==> config.mk <==
export PLATFORM = ihp-sg13g2
export DESIGN_NAME = mux2_rr_arbiter
export DESIGN_NICKNAME = d
export VERILOG_FILES = /design/src/rtl/mux2_rr_arbiter.sv
export SDC_FILE = /design/constraint.sdc
export NUM_CORES = 1
export LEC_CHECK = 0
export BUFFER_PORTS_ARGS = -buffer_cell sg13g2_buf_2
export CAP_MARGIN = 5
export CORE_AREA = 22 22 85 88
export CTS_CLUSTER_DIAMETER = 200
export DETAILED_ROUTE_END_ITERATION = 12
export DIE_AREA = 0 0 107 110
export PLACE_DENSITY_LB_ADDON = 0.1
export SETUP_SLACK_MARGIN = 0.1
export SYNTH_ARGS = -nofsm -noshare
export SYNTH_HDL_FRONTEND = slang
export SYNTH_SLANG_ARGS = --single-unit
==> constraint.sdc <==
create_clock -name clk -period 0.9 [get_ports clk]
set_input_delay 0.18 -clock clk [delete_from_list [all_inputs] [get_ports clk]]
set_output_delay 0.18 -clock clk [all_outputs]
set_load 0.005 [all_outputs]
==> src/rtl/mux2_rr_arbiter.sv <==
// mux2_rr_arbiter: two-requester round-robin arbiter feeding a single
// registered output slot (1-cycle latency, one beat per cycle).
// Build option: define ARB_FIXED_PRIO_EN for fixed priority (A wins ties).
module mux2_rr_arbiter #(
  parameter int WIDTH = 8
) (
  input  logic             clk,
  input  logic             rst_n,
  input  logic             a_valid,
  input  logic [WIDTH-1:0] a_data,
  output logic             a_ready,
  input  logic             b_valid,
  input  logic [WIDTH-1:0] b_data,
  output logic             b_ready,
  output logic             out_valid,
  output logic [WIDTH-1:0] out_data,
  output logic             out_src,
  input  logic             out_ready
);

  typedef enum logic {
    EMPTY = 1'b0,
    FULL  = 1'b1
  } state_t;

  state_t           state_reg;
  state_t           state_next;
  logic [WIDTH-1:0] data_reg;
  logic             src_reg;
  logic             can_load;
  logic             grant_a;
  logic             grant_b;
  logic             sel;

`ifndef ARB_FIXED_PRIO_EN
  // 1 = A was granted last, 0 = B was granted last
  logic             last_grant_reg;
`endif

  assign out_valid = (state_reg == FULL);
  assign out_data  = data_reg;
  assign out_src   = src_reg;

  // Grant selection: the slot can take a beat when empty or draining now
  always_comb begin
    can_load = (state_reg == EMPTY) | (out_valid & out_ready);
    grant_a  = 1'b0;
    grant_b  = 1'b0;
    if (can_load) begin
`ifdef ARB_FIXED_PRIO_EN
      grant_a = a_valid;
      grant_b = b_valid & ~a_valid;
`else
      grant_a = a_valid & (~b_valid | ~last_grant_reg);
      grant_b = b_valid & (~a_valid |  last_grant_reg);
`endif
    end
    a_ready = grant_a;
    b_ready = grant_b;
    sel     = grant_a;
  end

  // Next-state: any grant fills the slot, a drain without grant empties it
  always_comb begin
    state_next = state_reg;
    case (state_reg)
      EMPTY: begin
        if (grant_a | grant_b) state_next = FULL;
      end
      FULL: begin
        if (out_ready && !(grant_a | grant_b)) state_next = EMPTY;
      end
      default: state_next = EMPTY;
    endcase
  end

  // State register
  always_ff @(posedge clk or negedge rst_n) begin
    if (!rst_n) begin
      state_reg <= EMPTY;
    end else begin
      state_reg <= state_next;
    end
  end

  // Output payload and source capture; held when no grant occurs
  always_ff @(posedge clk or negedge rst_n) begin
    if (!rst_n) begin
      data_reg <= '0;
      src_reg  <= 1'b0;
    end else if (grant_a | grant_b) begin
      data_reg <= sel ? a_data : b_data;
      src_reg  <= sel;
    end
  end

`ifndef ARB_FIXED_PRIO_EN
  // Round-robin history: only real grants move it; reset favours A first
  always_ff @(posedge clk or negedge rst_n) begin
    if (!rst_n) begin
      last_grant_reg <= 1'b0;
    end else if (grant_a | grant_b) begin
      last_grant_reg <= grant_a;
    end
  end
`endif

endmodule

==> metrics, run 1 <==
post-layout net count 130; DIE AREA 11800 µm²; register area share after synthesis 48.3%; reg2reg setup slack 0 ns; Initial Util between 20 and 30%; DR pass1 iterations 2; largest cells by area after synthesis dfrbpq_1 48%, a21oi_2 11%, nand2_1 9.3%; initial antenna violation count 0; wire per inst between 20 and 25 µm; Syn Nets ~80; post-detail-place hpwl slightly below 2000 µm; period utilization 101%; clock sink count 10; Final ANT Viol Nets 0; Worst Setup End Kind output pin; f_max about 1100 MHz; gr usage total under 10%; Metal3 Wirelength 1110 µm; IO Pins 33; max-capacitance violation count 0; RSZ-0062 raised after global routing yes; Rel. slew slack roughly 90%; FF-to-FF Start out_valid; VDD IR max around 11 mV; drc violations 0; number of flip-flops in the largest register 8; PD cells approximately 800 nW/µm²; Initial DRC Count 17; Final Hold Viols 0; Tap Cells 0; crit path buf inv count 3; gpl congestion 0.495; Final Max Slew Viols 0; worst setup path startpoint out_valid; outcome complete, but fails checks; pin count of the biggest net entering global routing 9; Hold Path Class in2reg; Final Setup Violations 1; Core Footprint about 4000 µm²; CP Launch Type register; Yosys top cell area share 48.3%; CTS Buf Count 3; most frequent cells after synthesis 13 x nand2_1, 10 x dfrbpq_1, 9 x inv_1; largest delay contributor family on the critical path buffers and inverters; cell depth of the worst setup path 5; max incr delay on CP about 0.19 ns; cells after synthesis 57; crit path max fanout 3; max-fanout violation count 0; Horiz. Die Dim around 110 µm; min Tclk post-route 0.910 ns; vias per std cell ~4.9; most used cell, CP buf_8; routed length on Metal4 9 µm; CP Class reg2out; cell with the most instances after synthesis nand2_1; CTS Buffer Depth 2; Clock Tree Root buf_2; vias ~520; number of global-route vias before repair 540; n_diodes 0; Yosys reg bits 10; leading area contributor after synthesis dfrbpq_1; Setup Skew 0.00253 ns; FF-to-FF path depth 7; slowest CP cell dfrbpq_2; fillers 276; clk slew on worst S/H paths around 0.06 ns; Final WS setup -0.0104 ns; Skew-Pair Late Insertion Delay around 0.15 ns; synth warn 1; synth unique cells 12; Post-Syn Area 1010 µm²; first-pass GRT wire length ~3700 µm; Buffers on Ports 32; chip height ~110 µm; CTS tree built; Area growth syn-to-layout 47.6%; floorplan row count 17; Cell Chain, Critical Path nand2b_2 -> nand3_1 -> buf_8 -> inv_16 -> buf_8; arrival time at the worst endpoint ~0.73 ns; syn avg cell area between 15 and 20 µm²; violated checks negative setup slack; layout cell share with drive strength beyond 1 between 50% and 60%; WL Metal2 around 1400 µm; P_leak 168 nW; worst hold margin 0.187 ns; Post-synth top flop dfrbpq_1; WP data required roughly 0.72 ns; Overflow after GRT 0; drt total wl approximately 2500 µm; H-tree lvl count 1; worst setup path end a_ready; Least-Margin Pin Slew between 0.15 and 0.2 ns; Placement Setup Slack -0.0348 ns; worst r2r dst out_data[2]; hold path start b_data[1]
## through the flow
step	std cells	power, mW	area, µm²	setup TNS [ns]	utilization (%)
finish	107	1.20	1500	-0.0104	37.0
global route	107	1.27	1500	-0.517	37.0
detailed placement	95	1.01	1330	-0.145	32.8
CTS	105	1.21	1470	-0.0796	36.3
global placement	95	1.01	1330	-0.0662	32.8
floorplan	57	0.869	1010	0	-
## power by group
part / switching (mW) / total (mW) / internal [mW]
sequential: 0.0260 / 0.717 / 0.691
combinational: 0.147 / 0.332 / 0.185
clock: 0.0844 / 0.151 / 0.0662
## layer usage
layer / vias to the layer above / part of all wire [%] / track usage (%)
Metal5: - / 0 / 0
Metal4: 0 / 0.36 / 0
Metal1: 299 / - / -
Metal3: 2 / 44 / 4.90
Metal2: 221 / 56 / 7.88
## how the worst min path moves through the flow
stage | endpoint | slack, ns | cells past startpoint
finish | out_data[1] | 0.19 | 3
floorplan | last_grant_reg | 0.28 | 0
detailed placement | out_data[0] | 0.29 | 2
global placement | out_data[0] | 0.29 | 2
CTS | out_data[5] | 0.18 | 3
global route | out_data[5] | 0.16 | 3
## placed cells by master, fill, tap and decap left out
cell type / n
buf_2: 36
nand2_1: 11
buf_1: 10
inv_1: 9
a21oi_2: 9
a22oi_1: 8
dfrbpq_1: 8
buf_8: 3
buf_4: 3
nand2_2: 2
o21ai_1: 2
dfrbpq_2: 2
nand2b_2: 1
nand3_1: 1
inv_16: 1
buf_16: 1
## tightest hold or removal path, cell delays in order
cell	delay, ns
buf_2	0.06
nand2_1	0.03
a22oi_1	0.05
## cell type report
| cell class | instances | area [µm²] | area share, % |
|---|---|---|---|
| Timing Repair Buffer | 50 | 532 | 35.5 |
| Sequential cell | 10 | 494 | 33.0 |
| Multi-Input combinational cell | 34 | 361 | 24.1 |
| Inverter | 10 | 83.5 | 5.58 |
| Clock buffer | 3 | 27.2 | 1.82 |
## cells by family after synthesis
| family | count (synthesis) | share of synthesized area, % |
|---|---|---|
| buf+inv | 13 | 17.4 |
| compound gates | 19 | 22.7 |
| flops | 10 | 48.3 |
| simple gates | 15 | 11.6 |
## what timing repair did
action | 4_1_cts | 5_1_grt
endpoints found under the setup margin | 10 | 11
hold buffers | 0 | 0
setup buffers | 7 | 2
resized for setup | 5 | 5
pin swaps | 2 | 3
Note: power is estimated with default switching activity, not from simulation.
==> run 2: changes to the inputs <==
--- a/config.mk
+++ b/config.mk
@@ -13,3 +13,2 @@
 export DIE_AREA = 0 0 107 110
-export PLACE_DENSITY_LB_ADDON = 0.1
 export SETUP_SLACK_MARGIN = 0.1
==> constraint.sdc (replaced) <==
create_clock -name clk -period 0.9 [get_ports clk]
set_input_delay 0.09 -clock clk [delete_from_list [all_inputs] [get_ports clk]]
set_output_delay 0.09 -clock clk [all_outputs]
set_load 0.005 [all_outputs]
==> run 2 against run 1 <==
The flow now finishes without violations. Clock power up 4%. Core utilization down 0.67 points. Global-route usage down 0.13 points. Hold slack worse by 0.096 ns. Setup slack better by 0.042 ns. Register-to-register slack better by 0.05 ns. Critical path depth up 1. Sequential cell count unchanged. Non-clock buffer count down 4. Combinational power up 1%. Clock skew about the same. Highest routed layer unchanged.
==> metrics, run 2 (synthesis gave the netlist of run 1 again) <==
CTS tree built; wire per inst 24.4 µm (+3.5%); floorplan row count 17 (unchanged); IO Pins 33 (unchanged); max-capacitance violation count 0 (unchanged); largest delay contributor family on the critical path buffers and inverters; Least-Margin Pin Slew 0.167 ns (-0.0283 ns); Clock Tree Root buf_2; Core Footprint 4040 µm² (unchanged); max incr delay on CP 0.19 ns (about the same); Initial DRC Count 21 (+4); Rel. slew slack 93.3% (+1.1 points); Final Max Slew Viols 0 (unchanged); DR pass1 iterations 4 (+2); P_leak 169 nW (+0.50%); clk slew on worst S/H paths 0.06 ns (about the same); WP data required 0.81 ns (+0.09 ns); Setup Skew 0.00286 ns (+0.000324 ns); Skew-Pair Late Insertion Delay 0.16 ns (about the same); RSZ-0062 raised after global routing yes; f_max 1150 MHz (+4.8%); CTS Buffer Depth 2 (unchanged); Horiz. Die Dim 107 µm (unchanged); CTS Buf Count 3 (unchanged); most used cell, CP buf_8; drc violations 0 (unchanged); n_diodes 0 (unchanged); Worst Setup End Kind output pin; gpl congestion 0.511 (+3.3%); number of global-route vias before repair 583 (+8.0%); reg2reg setup slack 0.05 ns (+0.05 ns); vias per std cell 4.99 (+2.3%); vias 514 (-1.5%); Non-Filler Instances 103 (-3.7%); Hold EP out_data[2]; Tap Cells 0 (unchanged); fillers 282 (+2.2%); FF-to-FF Start out_valid; VDD IR max 2.06 mV (-81%); post-detail-place hpwl 2120 µm (+7.1%); chip height 110 µm (unchanged); register area 492 µm² (-0.37%); first-pass GRT wire length 3650 µm (-1.7%); Final WS setup 0.0316 ns (+0.0421 ns); Final ANT Viol Nets 0 (unchanged); Final Hold Viols 0 (unchanged); Pwr Total 1.21 mW (+0.62%); crit path max fanout 3 (unchanged); initial antenna violation count 0 (unchanged); pin count of the biggest net entering global routing 9 (unchanged); slowest CP cell dfrbpq_1; min Tclk post-route 0.868 ns (-0.0421 ns); number of flip-flops in the largest register 8 (unchanged); Initial Util 25.1% (unchanged); clock sink count 10 (unchanged); area occupied by multi-input gates 356 µm² (-1.5%); Setup Total Neg Slack 0 ns (+0.0104 ns); CP Launch Type register; Hold Path Class in2reg; worst r2r dst out_data[5]; Inst Count DP 94 (-1.1%); outcome completed; period utilization 96.5% (-4.7 points); drt total wl 2520 µm (-0.36%); FF-to-FF path depth 7 (unchanged); Overflow after GRT 0 (unchanged); crit path buf inv count 4 (+1); most frequent cells in the layout 36 x buf_2, 11 x nand2_1, 9 x inv_1, 9 x dfrbpq_1; PD cells 821 nW/µm² (+2.5%); Buffers on Ports 32 (unchanged); layout cell share with drive strength beyond 1 54.4% (+0.16 points); gr usage total 2.99% (-0.13 points); H-tree lvl count 1 (unchanged); Final Setup Violations 0 (-1); Placement Setup Slack 0.0288 ns (+0.0635 ns); Cell Chain, Critical Path nand2b_2 -> nand3_1 -> buf_8 -> inv_16 -> buf_16 -> buf_8; arrival time at the worst endpoint 0.78 ns (+0.05 ns); post-layout net count 126 (-3.1%); CP Class reg2out; Area growth syn-to-layout 44.9%; most common cell after layout, fill and taps aside buf_2; DIE AREA 11800 µm² (unchanged); hold path cells 3 (unchanged); max-fanout violation count 0 (unchanged); hold path start b_data[2]; post-cts hold buffer count 0 (unchanged)
run 2: cell count changes in the layout (fill, tap and decap cells not counted):
| cell | change |
|---|---|
| dfrbpq_1 | +1 |
| a21oi_1 | +1 |
| a21oi_2 | -1 |
| dfrbpq_2 | -1 |
| buf_8 | +1 |
| buf_1 | -4 |
| buf_4 | -1 |
run 2: metal layers:
| layer | up-vias | GRT usage (%) | wire, µm |
|---|---|---|---|
| Metal1 | 289 | - | - |
| Metal2 | 221 | 6.50 | 1160 |
| Metal4 | 0 | 0 | 7 |
| Metal5 | - | 0 | 0 |
| Metal3 | 4 | 5.54 | 1350 |
run 2: how the worst max path moves through the flow:
stage                         startpoint  cells past startpoint          end  slack (ns)
after floorplan           last_grant_reg                      6  out_data[0]        0.18
after global placement         out_ready                      8  out_data[3]        0.06
after detailed placement       out_ready                      8  out_data[7]        0.03
after CTS                 last_grant_reg                      6      a_ready        0.04
final                          out_valid                      6      a_ready        0.03
after global routing           out_valid                      6      a_ready       -0.01
run 2: metrics by stage:
stage | util, % | cell area [µm²] | hold WS, ns
6_report | 36.4 | 1470 | 0.0906
5_1_grt | 36.4 | 1470 | 0.0863
4_1_cts | 35.8 | 1450 | 0.0916
3_5_place_dp | 31.9 | 1290 | 0.267
3_3_place_gp | 31.9 | 1290 | 0.262
2_1_floorplan | - | 1010 | 0.187
run 2: layout make-up:
cell class	count	share of cell area, %
Sequential cell	10	33.5
Inverter	10	5.68
Timing Repair Buffer	46	34.8
Multi-Input combinational cell	34	24.2
Clock buffer	3	1.85
run 2: worst min-delay path: cells and delay by family:
kind	cells	cell delay, ns
AND/OR/NAND/NOR	1	0.03
AO/OA/AOI/OAI	1	0.05
buffers and inverters	1	0.06
run 2: report_power, final:
| group | internal [mW] | switching (mW) |
|---|---|---|
| combinational | 0.188 | 0.148 |
| sequential | 0.689 | 0.0252 |
| clock | 0.0663 | 0.0902 |
| total | 0.943 | 0.263 |
run 2: timing repair:
item,4_1_cts,5_1_grt
setup buffers,6,0
pin swaps,2,1
resized for setup,9,5
setup endpoints to repair,8,10
==> run 3: changes to the inputs <==
- CAP_MARGIN: 5 -> 20
- PLACE_DENSITY_LB_ADDON: not set -> 0.12
==> run 3 against run 2 <==
Non-clock buffer count shrank 4. Hold slack got worse by 0.0019 ns. Wire length decreased by 2.6%. Core utilization shrank 1.9 points. Sequential cell count unchanged. Design area decreased by 5.2%. Sequential share of layout area grew 1.7 points. Setup slack better by 0.062 ns. Sequential power fell by 0.7%. Largest power group unchanged.
==> metrics, run 3 (synthesis gave the netlist of run 1 again) <==
chip height 110 µm (unchanged); period utilization 89.6% (-6.9 points); Core Footprint 4040 µm² (unchanged); outcome completed; n_diodes 0 (unchanged); Worst Setup End Kind output pin; f_max 1240 MHz (+7.7%); Rel. slew slack 93.4% (about the same); Tap Cells 0 (unchanged); first-pass GRT wire length 3590 µm (-1.8%); most common cell after layout, fill and taps aside buf_2; Clock Tree Root buf_2; CTS tree built; CP Launch Type register; number of flip-flops in the largest register 8 (unchanged); crit path max fanout 8 (+5); most used cell, CP buf_8; register share of total power 60.6% (+1.4 points); post-layout net count 122 (-3.2%); Least-Margin Pin Slew 0.166 ns (-0.000742 ns); Sw Share 21.8% (+0.040 points); clock share of power 13.5% (+0.5 points); IO Pins 33 (unchanged); max-capacitance violation count 0 (unchanged); CP Class reg2out; arrival time at the worst endpoint 0.72 ns (-0.06 ns); Hold Path Class in2reg; Setup Total Neg Slack 0 ns (unchanged); Area growth syn-to-layout 37.4%; WL Metal2 1410 µm (+21%); floorplan row count 17 (unchanged); Final Setup Violations 0 (unchanged); min Tclk post-route 0.806 ns (-0.0622 ns); routed length on Metal4 5 µm (-29%); Psw 0.256 mW (-2.9%); Skew-Pair Late Insertion Delay 0.16 ns (about the same); WP data required 0.81 ns (about the same); CTS Buf Count 3 (unchanged); drt total wl 2450 µm (-2.6%); internal power 0.914 mW (-3.1%); Setup Skew 0.00310 ns (+0.000240 ns); most frequent cells in the layout 34 x buf_2, 12 x nand2_1, 10 x dfrbpq_1; layout cell share with drive strength beyond 1 51.5% (-2.9 points); Final Max Slew Viols 0 (unchanged); pin count of the biggest net entering global routing 9 (unchanged); max-fanout violation count 0 (unchanged); DIE AREA 11800 µm² (unchanged); Cell Chain, Critical Path nand2b_2 -> nand3_1 -> buf_8 -> inv_16 -> buf_8; drc violations 0 (unchanged); clk slew on worst S/H paths 0.06 ns (about the same); Initial Util 25.1% (unchanged); max incr delay on CP 0.19 ns (about the same); initial antenna violation count 0 (unchanged); vias per std cell 4.98 (-0.21%); vias 493 (-4.1%); gr usage total 3.02% (+0.027 points); Horiz. Die Dim 107 µm (unchanged); Initial DRC Count 4 (-81%); Inst Count DP 94 (unchanged); Metal3 Wirelength 1040 µm (-23%); Overflow after GRT 0 (unchanged); wire per inst 24.8 µm (+1.3%); PD cells 839 nW/µm² (+2.2%); Buffers on Ports 32 (unchanged); P_leak 173 nW (+2.6%); gpl congestion 0.507 (-0.84%); post-detail-place hpwl 2050 µm (-3.5%); Final Hold Viols 0 (unchanged); combinational power share 25.8% (-2.0 points); CTS Buffer Depth 2 (unchanged); slowest CP cell dfrbpq_1; number of global-route vias before repair 570 (-2.2%); Final ANT Viol Nets 0 (unchanged); clock sink count 10 (unchanged); DR pass1 iterations 3 (-1); VDD IR max 6.28 mV (+210%); H-tree lvl count 1 (unchanged); Non-Filler Instances 99 (-3.9%); RSZ-0062 raised after global routing yes
## run 3: timing repair
item	CTS	global route
setup buffers	0	2
hold buffers	0	0
pin swaps	0	2
resized for setup	3	4
setup endpoints to repair	10	10
## run 3: path summary, 6_finish.rpt
| path | startpoint | end | slack [ns] | depth (start not counted) |
|---|---|---|---|---|
| hold / removal | b_data[6] | out_data[6] | 0.09 | 3 |
| min in group asynchronous | rst_n | out_data[2] | 0.17 | 1 |
| hold reg to reg | out_data[4] | out_data[4] | 0.30 | 2 |
| max in group asynchronous | rst_n | last_grant_reg | 0.55 | 2 |
| setup reg to reg | out_valid | out_data[3] | 0.09 | 7 |
| setup / recovery | out_valid | a_ready | 0.09 | 5 |
## run 3: through the flow
stage          hold slack [ns]  setup slack (ns)  cell area (µm²)  utilization [%]  total power, mW
2_1_floorplan            0.187             0.178             1010                -            0.869
3_3_place_gp             0.261            0.0580             1290             31.9            0.991
3_5_place_dp             0.264            0.0466             1290             31.9            0.993
4_1_cts                 0.0836            0.0792             1340             33.0             1.16
5_1_grt                 0.0800            0.0264             1390             34.5             1.23
6_report                0.0886            0.0938             1390             34.5             1.17
## run 3: layer usage
metal / track usage (%) / share of wire [%] / vias up
Metal4: 0 / 0.20 / 0
Metal1: - / - / 284
Metal5: 0 / 0 / -
Metal2: 7.76 / 58 / 207
Metal3: 4.65 / 42 / 2
## run 3: layout make-up
class / count / area (µm²)
flip-flops and latches: 10 / 490
fillers: 277 / 2650
clock buffers: 3 / 27.2
repair buffers: 42 / 441
multi-input cells: 34 / 352
inverters: 10 / 83.5
## run 3: worst max-delay path: cells and delay by family (launching register included)
| family | cells | cell delay, ns |
|---|---|---|
| flip-flops | 1 | 0.19 |
| buffers and inverters | 3 | 0.22 |
| AND/OR/NAND/NOR | 2 | 0.15 |
## run 3: power by group through the flow
stage                     Combinational, mW  Clock [mW]  Sequential, mW
after floorplan                       0.146           0           0.723
after global placement                0.273           0           0.718
after detailed placement              0.274           0           0.719
after CTS                             0.283       0.168           0.709
after global routing                  0.338       0.178           0.714
final                                 0.302       0.158           0.709
